## config.mk

```make
export PLATFORM = asap7
export DESIGN_NAME = usb_utmi_tx
export DESIGN_NICKNAME = d
export VERILOG_FILES = /design/src/rtl/usb_defs.sv /design/src/rtl/usb_crc16.sv /design/src/rtl/usb_utmi_tx.sv
export SDC_FILE = /design/constraint.sdc
export NUM_CORES = 1
export LEC_CHECK = 0
export ABC_CLOCK_PERIOD_IN_PS = 330
export BUFFER_PORTS_ARGS = -buffer_cell BUFx2_ASAP7_75t_R
export CORE_MARGIN = 1
export CORE_UTILIZATION = 62
export CORNER = BC
export DETAILED_ROUTE_END_ITERATION = 8
export PLACE_DENSITY = 0.85
export SYNTH_ARGS = -nofsm -noshare
export SYNTH_HDL_FRONTEND = slang
export SYNTH_SLANG_ARGS = --single-unit
```

## constraint.sdc

```tcl
# times in ps, capacitances in fF
create_clock -name clk_i -period 330 [get_ports clk_i]
set_input_delay 16.5 -clock clk_i [delete_from_list [all_inputs] [get_ports clk_i]]
set_output_delay 16.5 -clock clk_i [all_outputs]
set_load 2 [all_outputs]
```

## src/rtl/usb_defs.sv

```systemverilog
`default_nettype none
// +----------------------------------------------------------------------+
// | Module  : usb_defs                                                   |
// | Purpose : Shared USB definitions: PID codes, CRC16 constants and the |
// |           UTMI transmit engine state encoding.                       |
// | Rev     : 1.0  initial release                                       |
// +----------------------------------------------------------------------+
package usb_defs;

  // Token PIDs
  localparam logic [3:0] PID_OUT   = 4'h1;
  localparam logic [3:0] PID_IN    = 4'h9;
  localparam logic [3:0] PID_SOF   = 4'h5;
  localparam logic [3:0] PID_SETUP = 4'hD;
  // Data PIDs
  localparam logic [3:0] PID_DATA0 = 4'h3;
  localparam logic [3:0] PID_DATA1 = 4'hB;
  localparam logic [3:0] PID_DATA2 = 4'h7;
  localparam logic [3:0] PID_MDATA = 4'hF;
  // Handshake PIDs
  localparam logic [3:0] PID_ACK   = 4'h2;
  localparam logic [3:0] PID_NAK   = 4'hA;
  localparam logic [3:0] PID_STALL = 4'hE;

  // USB CRC16, reflected form (bit 0 of each byte is shifted in first)
  localparam logic [15:0] CRC16_POLY = 16'hA001;
  localparam logic [15:0] CRC16_INIT = 16'hFFFF;

  typedef enum logic [2:0] {
    ST_IDLE   = 3'd0,
    ST_DATA   = 3'd1,
    ST_CRC_LO = 3'd2,
    ST_CRC_HI = 3'd3,
    ST_DRAIN  = 3'd4,
    ST_GAP    = 3'd5,
    ST_FLUSH  = 3'd6
  } tx_state_t;

  // Every data PID (DATA0/1/2, MDATA) has its two low bits set
  function automatic logic is_data_pid(input logic [3:0] pid);
    return (pid[1:0] == 2'b11);
  endfunction

endpackage
`default_nettype wire

```

## src/rtl/usb_crc16.sv

```systemverilog
`default_nettype none
// +----------------------------------------------------------------------+
// | Module  : usb_crc16                                                  |
// | Purpose : Combinational byte-wide USB CRC16 update, LSB first.       |
// |           Shared between transmit generation and receive checking.   |
// | Rev     : 1.0  initial release                                       |
// +----------------------------------------------------------------------+
module usb_crc16
  import usb_defs::*;
(
  input  logic [15:0] crc_in,
  input  logic [7:0]  data_in,
  output logic [15:0] crc_out
);

  logic [15:0] crc_acc;

  // Fold the eight data bits into the register one at a time, bit 0 first
  always_comb begin
    crc_acc = crc_in;
    for (int i = 0; i < 8; i++) begin
      if (crc_acc[0] ^ data_in[i]) begin
        crc_acc = (crc_acc >> 1) ^ CRC16_POLY;
      end else begin
        crc_acc = crc_acc >> 1;
      end
    end
    crc_out = crc_acc;
  end

endmodule
`default_nettype wire

```

## src/rtl/usb_utmi_tx.sv

```systemverilog
`default_nettype none
// +----------------------------------------------------------------------+
// | Module  : usb_utmi_tx                                                |
// | Purpose : UTMI transmit engine. Serialises PID + payload bytes onto  |
// |           the UTMI TX interface, builds the PID check nibble, appends|
// |           CRC16 on data packets and enforces an inter-packet gap.    |
// | Rev     : 1.0  initial release                                       |
// +----------------------------------------------------------------------+
module usb_utmi_tx
  import usb_defs::*;
#(
  parameter int IPG_CYCLES = 8   // must be at least 1
) (
  input  logic       clk_i,
  input  logic       rst_i,
  input  logic       inport_valid_i,
  input  logic [7:0] inport_data_i,
  input  logic       inport_last_i,
  output logic       inport_accept_o,
  output logic [7:0] utmi_data_o,
  output logic       utmi_txvalid_o,
  input  logic       utmi_txready_i,
  output logic       busy_o,
  output logic       sent_o,
  output logic       underrun_o
);

  localparam int GAP_W = (IPG_CYCLES > 1) ? $clog2(IPG_CYCLES) : 1;
  localparam logic [GAP_W-1:0] GAP_LOAD = GAP_W'(IPG_CYCLES - 1);

  tx_state_t        state;
  logic [15:0]      crc;
  logic [15:0]      crc_next;
  logic [GAP_W-1:0] gap_cnt;
  logic             pkt_is_data;
  logic             txvalid;
  logic [7:0]       data_out;
  logic             underrun;

  logic             reg_free;
  logic             consume;
  logic             accept_raw;
  logic [3:0]       pid;

  // The output register doubles as the holding register: it can take a
  // new byte when empty or when the PHY is taking the current one.
  assign reg_free = ~txvalid | utmi_txready_i;
  assign consume  = txvalid & utmi_txready_i;
  assign pid      = inport_data_i[3:0];

  usb_crc16 u_crc16 (
    .crc_in  (crc),
    .data_in (inport_data_i),
    .crc_out (crc_next)
  );

  // Input acceptance per state; held low while reset is applied
  always_comb begin
    accept_raw = 1'b0;
    case (state)
      ST_IDLE:  accept_raw = 1'b1;
      ST_DATA:  accept_raw = reg_free;
      ST_FLUSH: accept_raw = 1'b1;
      default:  accept_raw = 1'b0;
    endcase
  end

  assign inport_accept_o = accept_raw & ~rst_i;
  assign utmi_data_o     = data_out;
  assign utmi_txvalid_o  = txvalid;
  assign underrun_o      = underrun;
  assign busy_o          = (state != ST_IDLE);
  assign sent_o          = (state == ST_DRAIN) & consume;

  // Transmit state machine with registered UTMI outputs
  always_ff @(posedge clk_i or posedge rst_i) begin
    if (rst_i) begin
      state       <= ST_IDLE;
      crc         <= CRC16_INIT;
      gap_cnt     <= '0;
      pkt_is_data <= 1'b0;
      txvalid     <= 1'b0;
      data_out    <= 8'h00;
      underrun    <= 1'b0;
    end else begin
      underrun <= 1'b0;
      case (state)
        ST_IDLE: begin
          if (inport_valid_i) begin
            data_out    <= {~pid, pid};
            txvalid     <= 1'b1;
            crc         <= CRC16_INIT;
            pkt_is_data <= is_data_pid(pid);
            if (inport_last_i) begin
              state <= is_data_pid(pid) ? ST_CRC_LO : ST_DRAIN;
            end else begin
              state <= ST_DATA;
            end
          end
        end

        ST_DATA: begin
          if (inport_valid_i && reg_free) begin
            data_out <= inport_data_i;
            txvalid  <= 1'b1;
            if (pkt_is_data) begin
              crc <= crc_next;
            end
            if (inport_last_i) begin
              state <= pkt_is_data ? ST_CRC_LO : ST_DRAIN;
            end
          end else if (consume) begin
            // Byte left the register with nothing to replace it: abort
            txvalid  <= 1'b0;
            underrun <= 1'b1;
            state    <= ST_FLUSH;
          end
        end

        ST_CRC_LO: begin
          if (reg_free) begin
            data_out <= ~crc[7:0];
            txvalid  <= 1'b1;
            state    <= ST_CRC_HI;
          end
        end

        ST_CRC_HI: begin
          if (reg_free) begin
            data_out <= ~crc[15:8];
            txvalid  <= 1'b1;
            state    <= ST_DRAIN;
          end
        end

        ST_DRAIN: begin
          if (consume) begin
            txvalid <= 1'b0;
            gap_cnt <= GAP_LOAD;
            state   <= ST_GAP;
          end
        end

        ST_GAP: begin
          if (gap_cnt == '0) begin
            state <= ST_IDLE;
          end else begin
            gap_cnt <= gap_cnt - GAP_W'(1);
          end
        end

        ST_FLUSH: begin
          if (inport_valid_i && inport_last_i) begin
            gap_cnt <= GAP_LOAD;
            state   <= ST_GAP;
          end
        end

        default: begin
          txvalid <= 1'b0;
          state   <= ST_IDLE;
        end
      endcase
    end
  end

endmodule
`default_nettype wire
```

==> results by group, run 1 <==
Status
  • Status: complete, no violations

Timing
  • Final hold slack: 0.06834 ps
  • Final setup TNS: 0 ps
  • PnR worst setup slack: around 74 ps
  • Final min period: between 200 and 300 ps
  • Final Max Tran Viols: 0
  • Final hold viol count: 0
  • Slew headroom: 0.5292
  • Worst-Margin Slew: 150.7 ps
  • Crit share post-route: 0.7764
  • FMAX: between 3000 and 4000 MHz
  • Clk_skew: about 3.1 ps
  • Unrepaired setup endpoints after global routing: no
  • Final setup vio count: 0

Setup path
  • Crit path DAT: about 280 ps
  • Buf/Inv on CP: 0
  • WP data required: about 350 ps
  • FF-to-FF path depth: 4
  • Crit path max fanout: 16
  • Crit start category: flip-flop
  • Type of the worst setup path: flip-flop to flip-flop
  • FF-to-FF setup slack: roughly 74 ps
  • Peak per-stage delay on the critical path: approximately 78 ps
  • CP max-delay cell: OR3x1
  • FF-to-FF End: crc[13]
  • Worst r2r src: state[1]
  • Top delay family on crit path: simple AND/OR/NAND/NOR gates
  • Worst Setup End Kind: flip-flop
  • Crit-path cells: NAND2x1, NOR3x1, OR3x1, AOI22x1

Global route
  • Vias in the first global route: 1963
  • GR Overflow Total: 0
  • First-pass GRT wire length: 881 µm
  • GRT Total Usage: 0.08191
  • Largest net degree at the start of global routing: 35

Pwr
  • Leakage: between 20 and 25 nW
  • Logic pwr share: 0.570
  • Net Switching: approximately 0.4 mW
  • Tot Pwr: 0.9891 mW
  • Power Density: approximately 27000 nW/µm²
  • Internal: roughly 0.6 mW
  • Sequential Power Share: 0.310
  • VDD IR max: around 0.0044 V
  • Clk pwr share: 0.120
  • Sw frac: 0.4030

Die
  • Core area: about 50 µm²
  • Initial Util: 0.6354
  • Row count: 26
  • Die X: ~9 µm
  • Die Footprint: roughly 83 µm²
  • Die Span Y: between 9 and 10 µm
  • Boundary Pins: 26

Clock network
  • Clock latency at the later pin of the worst-skew pair: around 38 ps
  • Clock Sinks: 33
  • Clock tree buffer depth: 2
  • Root buffer cell: BUFx2
  • Post-CTS sizing: 0
  • Post-CTS Setup Bufs: 0
  • Hold buffers post-CTS: 1
  • Clock transition at path regs: ~24 ps
  • CTS tree: done
  • H-tree levels: 2
  • CTS buffer count: 5

Routing
  • 1st-iter DRT viols: 34
  • Final ANT Viol Nets: 0
  • Wire per inst: 1.661 µm
  • First drt pass iteration count: 4
  • DR DRC count: 0
  • Routed via count: between 2000 and 2500
  • Via density per instance: approximately 6.5
  • WL final: 553 µm

Layout
  • Final core utilization: 0.7405
  • Inserted Diodes: 0
  • Layout cell share with drive strength beyond 1: 0.3060
  • Area grow syn2layout: 16.54%
  • Finished Cell Area: 36.77 µm²
  • Final nets: 293
  • Fillers: 282
  • Layout Cells excl Fill: around 330
  • Commonest cells after routing, fill and taps aside: DFFASRHQNx1 (33), TIEHIx1 (33), BUFx2 (31)

Yosys
  • YS warnings: 1
  • Cell taking the most area after synthesis: DFFASRHQNx1
  • Synth top area cells: DFFASRHQNx1 (40%), AOI22x1 (7.4%), AO21x1 (6.9%)
  • Mapped Cells: between 200 and 250
  • Flop and latch count out of synthesis: 33
  • Sequential share of the synthesized area: 0.3965
  • Yosys cell types: 27
  • Post-synthesis average cell area: about 0.14 µm²
  • Top cell type's share of synthesized area: 0.3965
  • Synthesized area: roughly 32 µm²

Placed design
  • Cell area after placement: 35.75 µm²
  • Detailed Place HPWL: 407.3 µm
  • Number of placed instances, taps included: around 320
  • Dpl ws: between 80 and 90 ps
  • Final Wtd Congestion: around 0.53
  • IO buf count: 25

Run
  • Max-capacitance violation count: 0

Min path
  • Worst Hold Class: input pin to async pin
[area by class of cell]
| type | count | area (µm²) | area share |
|---|---|---|---|
| multi-input cells | 152 | 16.97 | 0.4615 |
| flip-flops and latches | 33 | 12.51 | 0.3402 |
| repair buffers | 31 | 2.333 | 0.06344 |
| well taps | 52 | 1.516 | 0.04124 |
| tie cells | 33 | 1.443 | 0.03925 |
| inverters | 24 | 1.050 | 0.02855 |
| clock buffers | 8 | 0.9477 | 0.02577 |
[worst reg2reg max path, stage delays in order (launching register included)]
cell and delay [ps]:
DFFASRHQNx1 75, NAND2x1 31, NOR3x1 25, OR3x1 79
AOI22x1 32
[routing by layer]
metal / wire length (µm) / global-route usage / share of wire / vias to the layer above
M1: - / - / - / 822
M2: 193 / 0.1758 / 0.35 / 1164
M3: 280 / 0.1700 / 0.51 / 150
M4: 61 / 0.02490 / 0.11 / 20
M5: 18 / 0.02753 / 0.033 / 0
M6: 0 / 0 / 0 / 0
M7: 0 / 0 / 0 / -
[synthesized netlist by cell type (all sizes together)]
cell type and number:
XNOR2 21, OA211 9, NAND2 11, AO32 1
OAI22 1, AND2 12, DFFASRHQN 33, OAI21 1
OR4 1, AND3 15, NOR2 4, OR3 12
OR2 4, AOI211 1, AO21 25, XOR2 2
AOI21 4, OA21 9, BUF 12, AO22 1
TIEHI 1, NOR3 2, AOI22 16, INV 24
[sequential cells by signal, indices dropped and copies added (netlist names)]
signal,cells
pkt_is_data,1
state,3
utmi_data_o,8
gap_cnt,3
utmi_txvalid_o,1
underrun_o,1
crc,16
[power groups by stage]
stage	clock network (mW)	logic (mW)	registers [mW]
4_1_cts	0.118	0.564	0.306
6_report	0.118	0.564	0.307
3_3_place_gp	0	0.558	0.310
5_1_grt	0.122	0.587	0.310
3_5_place_dp	0	0.562	0.312
2_1_floorplan	0	0.518	0.287
[worst max-delay path by stage]
stage / start / to / slack, ps / cells past startpoint
2_1_floorplan: crc[2] / crc[0] / 131 / 7
3_3_place_gp: state[1] / crc[8] / 87 / 4
3_5_place_dp: state[1] / crc[14] / 83 / 4
4_1_cts: state[1] / crc[13] / 79 / 4
5_1_grt: state[1] / crc[14] / 67 / 4
6_report: state[1] / crc[13] / 74 / 4
[cells by family after synthesis]
group / Yosys count / synth area share
AO/OA/AOI/OAI: 68 / 0.2421
XOR/XNOR: 23 / 0.1215
buffers and inverters: 36 / 0.06423
flip-flops: 33 / 0.3965
other: 1 / 0.001386
AND/OR/NAND/NOR: 61 / 0.1742
No activity file was read; power rests on OpenSTA's default activity.
==> run 2: changes to the inputs <==
- ABC_AREA: unset -> 1
- ABC_CLOCK_PERIOD_IN_PS: 330 -> 215
- CORE_UTILIZATION: 62 -> 54
- PLACE_DENSITY: 0.85 -> 0.79
- clock period: 330 -> 215 ps (I/O delays scaled with it)
==> results by group, run 2 <==
Clock network
  • Clock latency at the later pin of the worst-skew pair: 37 ps (was 38 ps)
  • CTS tree: done (unchanged)
  • Clock tree buffer depth: 2 (unchanged)
  • Clock transition at path regs: 23 ps (was 24 ps)
  • Root buffer cell: BUFx2 (unchanged)
  • H-tree levels: 2 (unchanged)
  • CTS buffer count: 5 (unchanged)
  • Clock Sinks: 33 (unchanged)

Status
  • Status: complete, no violations (unchanged)

Yosys
  • Post-synth top cells: INVx1 (36), DFFASRHQNx1 (33), AO21x1 (18) (was DFFASRHQNx1 (33), AO21x1 (25), INVx1 (24))
  • Post-synthesis average cell area: 0.1395 µm² (was 0.1421 µm²)
  • Sequential share of the synthesized area: 0.3800 (was 0.3965)
  • Flop and latch count out of synthesis: 33 (unchanged)
  • Cell taking the most area after synthesis: DFFASRHQNx1 (unchanged)
  • Mapped Cells: 236 (was 222)
  • Synthesized area: 32.92 µm² (was 31.55 µm²)
  • Share of synthesized registers carrying an async set or reset: 1.000 (unchanged)
  • Synth top area cells: DFFASRHQNx1 (38%), AOI22x1 (6.2%), AO21x1 (4.8%) (was DFFASRHQNx1 (40%), AOI22x1 (7.4%), AO21x1 (6.9%))
  • Dominant combinational cell family by area after synthesis: compound AO/OA/AOI/OAI gates (unchanged)
  • Yosys cell types: 34 (was 27)
  • YS warnings: 1 (unchanged)
  • Adder-cell share of the synthesized area: 0 (unchanged)
  • Top FF cell, synth: DFFASRHQNx1 (unchanged)
  • Most common cell in the netlist: INVx1 (was DFFASRHQNx1)
  • Post-synthesis xor/xnor area fraction: 0.1103 (was 0.1215)
  • Simple-gate portion of the synthesized area: 0.1661 (was 0.1742)
  • Complex-gate fraction of the synthesized area: 0.2591 (was 0.2421)
  • Top cell type's share of synthesized area: 0.3800 (was 0.3965)

Pwr
  • Clk pwr share: 0.422 (was 0.120)
  • Internal: 0.3084 mW (was 0.5904 mW)
  • Leakage: 26.70 nW (was 20.73 nW)
  • Power Density: 10650 nW/µm² (was 26900 nW/µm²)
  • Net Switching: 0.1265 mW (was 0.3986 mW)
  • Tot Pwr: 0.4350 mW (was 0.9891 mW)
  • Logic pwr share: 0.188 (was 0.570)
  • Sequential Power Share: 0.390 (was 0.310)
  • VDD IR max: 0.003063 V (was 0.004408 V)
  • Sw frac: 0.2908 (was 0.4030)

Routing
  • WL final: 608 µm (was 553 µm)
  • M4 WL: 64 µm (was 61 µm)
  • DR DRC count: 0 (unchanged)
  • Wire per inst: 1.592 µm (was 1.661 µm)
  • M3 routed WL: 301 µm (was 280 µm)
  • Final ANT Viol Nets: 0 (unchanged)
  • Routed via count: 2400 (was 2156)
  • First drt pass iteration count: 3 (was 4)
  • M2 Wirelength: 225 µm (was 193 µm)
  • 1st-iter DRT viols: 49 (was 34)
  • Via density per instance: 6.283 (was 6.474)

Placed design
  • Detailed Place HPWL: 477.5 µm (was 407.3 µm)
  • IO buf count: 25 (unchanged)
  • Number of placed instances, taps included: 359 (was 324)
  • Final Wtd Congestion: 0.5658 (was 0.5322)

Die
  • Core area: 58.79 µm² (was 49.66 µm²)
  • Die Span Y: 9.808 µm (was 9.133 µm)
  • Die Footprint: 96.20 µm² (was 83.41 µm²)
  • Boundary Pins: 26 (unchanged)
  • Row count: 28 (was 26)
  • Initial Util: 0.5600 (was 0.6354)
  • Die X: 9.808 µm (was 9.133 µm)

Timing
  • Unrepaired setup endpoints after global routing: yes (was no)
  • Crit share post-route: 0.9922 (was 0.7764)
  • Slew headroom: 0.5249 (was 0.5292)
  • Final hold viol count: 0 (unchanged)
  • FMAX: 4688 MHz (was 3903 MHz)
  • Clk_skew: 3.028 ps (was 3.094 ps)
  • Final Max Tran Viols: 0 (unchanged)
  • Worst-Margin Slew: 152.0 ps (was 150.7 ps)
  • Final setup vio count: 0 (unchanged)
  • Final min period: 213.3 ps (was 256.2 ps)

Layout
  • Most flops, register: crc (unchanged)
  • Layout cell share with drive strength beyond 1: 0.3742 (was 0.3060)
  • Area grow syn2layout: 24.09% (was 16.54%)
  • Layout Cells excl Fill: 382 (was 333)
  • Most common cell after layout, fill and taps aside: BUFx2
  • Commonest cells after routing, fill and taps aside: BUFx2 (37), INVx1 (35), DFFASRHQNx1 (33), TIEHIx1 (33), BUFx3 (23) (was DFFASRHQNx1 (33), TIEHIx1 (33), BUFx2 (31))
  • Final nets: 338 (was 293)
  • Max reg flops: 16 (unchanged)
  • Inserted Diodes: 0 (unchanged)

Run
  • Max-capacitance violation count: 0 (unchanged)

Min path
  • Worst Hold Class: input pin to flip-flop (was input pin to async pin)
  • Hold path endpoint: underrun_o
  • Worst hold start: utmi_txready_i
  • Worst Hold Depth: 3

Global route
  • GR Overflow Total: 0 (unchanged)
  • Largest net degree at the start of global routing: 19 (was 35)
  • First-pass GRT wire length: 1004 µm (was 881 µm)
  • Vias in the first global route: 2216 (was 1963)
  • GRT Total Usage: 0.08040 (was 0.08191)

Setup path
  • FF-to-FF path depth: 9 (was 4)
  • Crit path max fanout: 4 (was 16)
  • WP data required: 240 ps (was 352 ps)
  • Worst r2r src: crc[1] (was state[1])
  • FF-to-FF setup slack: 2 ps (was 74 ps)
  • Type of the worst setup path: flip-flop to flip-flop (unchanged)
  • Worst Setup End Kind: flip-flop (unchanged)
  • FF-to-FF End: crc[0] (was crc[13])
  • Crit start category: flip-flop (unchanged)
  • Crit path DAT: 238 ps (was 278 ps)
[run 2: changes by cell type after synthesis, sizes merged, moves of 4 or more]
cell | before | now
AND3 | 15 | 10
AO21 | 25 | 18
AO22 | 1 | 7
BUF | 12 | 7
INV | 24 | 42
NOR2 | 4 | 16
OA211 | 9 | 1
OAI21 | 1 | 9
OR2 | 4 | 0
OR3 | 12 | 1
XNOR2 | 21 | 7
XOR2 | 2 | 15
[run 2: metrics by stage]
stage	hold slack (ps)	util	setup slack (ps)	setup TNS (ps)	instance area [µm²]
floorplan	18.91	-	6.581	0	34.32
global placement	35.94	0.6567	7.383	0	38.61
detailed placement	36.06	0.6567	5.745	0	38.61
CTS	0.1376	0.6803	0.6498	0	39.99
global route	0.2186	0.6949	-4.642	-5.623	40.85
finish	1.671	0.6949	1.679	0	40.85
[run 2: cells by family (layout without fill, tap and decap cells)]
kind of cell	after synthesis	in the layout
DFF	33	33
xor gates and xnor gates	22	22
AOI/OAI and AO/OA	73	73
other	1	33
and+or+nand+nor	58	58
buffers and inverters	49	107
[run 2: final cells by class]
cell class / count / area [µm²]
fill: 310 / 17.93
multi-input combinational: 153 / 17.70
sequential: 33 / 12.51
timing repair buffer: 57 / 4.636
inverter: 42 / 1.983
tap: 56 / 1.633
tie: 33 / 1.443
clock buffer: 8 / 0.9477
[run 2: per-layer routing]
| metal | up-vias | part of all wire | track usage |
|---|---|---|---|
| M1 | 914 | - | - |
| M2 | 1326 | 0.37 | 0.1912 |
| M3 | 144 | 0.50 | 0.1549 |
| M4 | 16 | 0.11 | 0.02262 |
| M5 | 0 | 0.028 | 0.02445 |
| M6 | 0 | 0 | 0 |
| M7 | - | 0 | 0 |
[run 2: power groups by stage]
stage          registers, mW  logic [mW]  clock network [mW]
2_1_floorplan          0.176      0.0632                   0
3_3_place_gp           0.175      0.0766                   0
3_5_place_dp           0.175      0.0772                   0
4_1_cts                0.170      0.0797               0.185
5_1_grt                0.170      0.0854               0.191
6_report               0.170      0.0818               0.183
[run 2: how the worst max path moves through the flow]
stage,slack (ps),start,cells past startpoint,to
floorplan,7,state[2],9,utmi_data_o[4]
global placement,7,crc[0],9,crc[0]
detailed placement,6,crc[1],9,crc[0]
CTS,0.6,crc[1],9,crc[0]
global route,-5,crc[1],9,crc[0]
finish,2,crc[1],9,crc[0]
[run 2: worst max-delay path, cell delays in order (launching register included)]
cell	delay, ps
DFFASRHQNx1	55
XOR2x2	35
XOR2x1	23
XOR2x1	22
NOR2x1	16
OAI21x1	15
NAND2x2	10
INVx3	9
NAND2x2	6
AOI21x1	8
[run 2: what timing repair did]
item,4_1_cts,5_1_grt
hold endpoints to repair,6,1
endpoints found under the setup margin,0,7
setup buffers,0,8
hold buffers,6,1
resized for setup,0,3
==> run 3: changes to the inputs <==
- CORE_ASPECT_RATIO: unset -> 0.8
==> results by group, run 3 (synthesized netlist as in run 2, its figures left out) <==
Timing
  • Final setup vio count: 0 (unchanged)
  • Final min period: 209.6 ps (was 213.3 ps)
  • Final hold slack: 3.514 ps (was 1.671 ps)
  • Clk_skew: 3.416 ps (was 3.028 ps)
  • Crit share post-route: 0.9750 (was 0.9922)
  • Unrepaired setup endpoints after global routing: yes (unchanged)
  • Worst-Margin Slew: 78.81 ps (was 152.0 ps)
  • Final setup TNS: 0 ps (unchanged)
  • Final hold viol count: 0 (unchanged)
  • PnR worst setup slack: 5.381 ps (was 1.679 ps)
  • Slew headroom: 0.7537 (was 0.5249)
  • Final Max Tran Viols: 0 (unchanged)
  • FMAX: 4771 MHz (was 4688 MHz)

Pwr
  • VDD IR max: 0.004147 V (was 0.003063 V)
  • Net Switching: 0.1266 mW (was 0.1265 mW)
  • Internal: 0.3086 mW (was 0.3084 mW)
  • Leakage: 26.75 nW (was 26.70 nW)
  • Power Density: 10650 nW/µm² (about the same)
  • Clk pwr share: 0.421 (was 0.422)
  • Logic pwr share: 0.189 (was 0.188)
  • Sequential Power Share: 0.390 (about the same)
  • Sw frac: 0.2910 (was 0.2908)

Routing
  • Via density per instance: 6.401 (was 6.283)
  • Final ANT Viol Nets: 0 (unchanged)
  • M3 routed WL: 299 µm (was 301 µm)
  • DR DRC count: 0 (unchanged)
  • First drt pass iteration count: 3 (unchanged)
  • M4 WL: 92 µm (was 64 µm)
  • Routed via count: 2426 (was 2400)
  • WL final: 635 µm (was 608 µm)
  • M2 Wirelength: 226 µm (was 225 µm)
  • 1st-iter DRT viols: 27 (was 49)
  • Wire per inst: 1.675 µm (was 1.592 µm)

Setup path
  • FF-to-FF setup slack: 5 ps (was 2 ps)
  • Worst Setup End Kind: flip-flop (unchanged)
  • FF-to-FF End: utmi_data_o[7] (was crc[0])
  • CP endpoint: utmi_data_o[7] (was crc[0])
  • Worst r2r src: state[2] (was crc[1])
  • Crit path DAT: 234 ps (was 238 ps)
  • Crit path max fanout: 6 (was 4)
  • Type of the worst setup path: flip-flop to flip-flop (unchanged)
  • WP data required: 240 ps (about the same)
  • Crit start category: flip-flop (unchanged)
  • Critical path startpoint: state[2] (was crc[1])
  • FF-to-FF path depth: 8 (was 9)

Die
  • Die Span Y: 8.983 µm (was 9.808 µm)
  • Initial Util: 0.5610 (was 0.5600)
  • Boundary Pins: 26 (unchanged)
  • Die X: 10.73 µm (was 9.808 µm)
  • Core area: 58.68 µm² (was 58.79 µm²)
  • Die Footprint: 96.38 µm² (was 96.20 µm²)
  • Row count: 25 (was 28)

Clock network
  • Root buffer cell: BUFx2 (unchanged)
  • H-tree levels: 2 (unchanged)
  • Clock Sinks: 33 (unchanged)
  • Clock tree buffer depth: 2 (unchanged)
  • Clock transition at path regs: 22 ps (was 23 ps)
  • Clock latency at the later pin of the worst-skew pair: 38 ps (was 37 ps)
  • CTS buffer count: 5 (unchanged)
  • CTS tree: done (unchanged)

Layout
  • Most flops, register: crc (unchanged)
  • Layout Cells excl Fill: 379 (was 382)
  • Area grow syn2layout: 24.09% (unchanged)
  • Inserted Diodes: 0 (unchanged)
  • Most common cell after layout, fill and taps aside: BUFx2 (unchanged)
  • Max reg flops: 16 (unchanged)
  • Commonest cells after routing, fill and taps aside: BUFx2 (39), INVx1 (36), DFFASRHQNx1 (33), TIEHIx1 (33), BUFx3 (25) (was BUFx2 (37), INVx1 (35), DFFASRHQNx1 (33), TIEHIx1 (33), BUFx3 (23))
  • Fillers: 293 (was 310)
  • Final nets: 341 (was 338)
  • Multi-input logic area: 17.71 µm² (was 17.70 µm²)
  • Layout cell share with drive strength beyond 1: 0.3799 (was 0.3742)
  • Register area: 12.51 µm² (unchanged)

Global route
  • GR Overflow Total: 0 (unchanged)
  • GRT Total Usage: 0.08606 (was 0.08040)
  • Largest net degree at the start of global routing: 16 (was 19)
  • Vias in the first global route: 2186 (was 2216)
  • First-pass GRT wire length: 1036 µm (was 1004 µm)

Placed design
  • Number of placed instances, taps included: 355 (was 359)
  • IO buf count: 25 (unchanged)
  • Detailed Place HPWL: 500 µm (was 477.5 µm)
  • Final Wtd Congestion: 0.5855 (was 0.5658)
  • Dpl ws: 3.518 ps (was 5.745 ps)

Min path
  • Worst Hold Depth: 3 (unchanged)
  • Worst Hold Class: input pin to flip-flop (unchanged)

Status
  • Status: complete, no violations (unchanged)

Run
  • Max-capacitance violation count: 0 (unchanged)
## run 3: layer usage
| metal | GRT usage | part of all wire |
|---|---|---|
| M2 | 0.1990 | 0.36 |
| M3 | 0.1660 | 0.47 |
| M4 | 0.03315 | 0.14 |
| M5 | 0.02306 | 0.028 |
| M6 | 0 | 0 |
| M7 | 0 | 0 |
## run 3: cell type report
| class | instances | share of cell area |
|---|---|---|
| tie | 33 | 0.03533 |
| multi-input combinational | 153 | 0.4336 |
| timing repair buffer | 60 | 0.1178 |
| clock buffer | 8 | 0.02320 |
| tap | 50 | 0.03569 |
| inverter | 42 | 0.04818 |
| sequential | 33 | 0.3062 |
## run 3: worst min path at each step
stage,from,to
2_1_floorplan,inport_data_i[1],utmi_data_o[5]
3_3_place_gp,rst_i,state[0]
3_5_place_dp,rst_i,state[0]
4_1_cts,inport_data_i[5],utmi_data_o[5]
5_1_grt,inport_data_i[5],utmi_data_o[5]
6_report,inport_data_i[5],utmi_data_o[5]
## run 3: power by group through the flow
stage	Sequential (mW)	Clock (mW)	Combinational, mW
6_report	0.170	0.183	0.0822
5_1_grt	0.170	0.191	0.0857
4_1_cts	0.170	0.184	0.0821
3_5_place_dp	0.175	0	0.0783
3_3_place_gp	0.175	0	0.0779
2_1_floorplan	0.176	0	0.0632
## run 3: timing repair
item	4_1_cts	5_1_grt
endpoints found under the hold margin	14	0
resized for setup	0	3
setup buffers	0	7
setup endpoints to repair	0	20
hold buffers	9	0
## run 3: metrics by stage
stage / power, mW / area [µm²] / util
floorplan: 0.2388 / 34.32 / -
global placement: 0.2534 / 38.55 / 0.6569
detailed placement: 0.2538 / 38.55 / 0.6569
CTS: 0.4360 / 40.15 / 0.6842
global route: 0.4469 / 40.85 / 0.6961
finish: 0.4352 / 40.85 / 0.6961
## run 3: worst max-delay path: stages (launching register included)
cell,delay (ps)
DFFASRHQNx1,61
AND3x2,26
NAND2x1,12
OA21x2,18
INVx1,8
OR3x2,27
BUFx3,18
AOI21x1,9
AO22x1,17
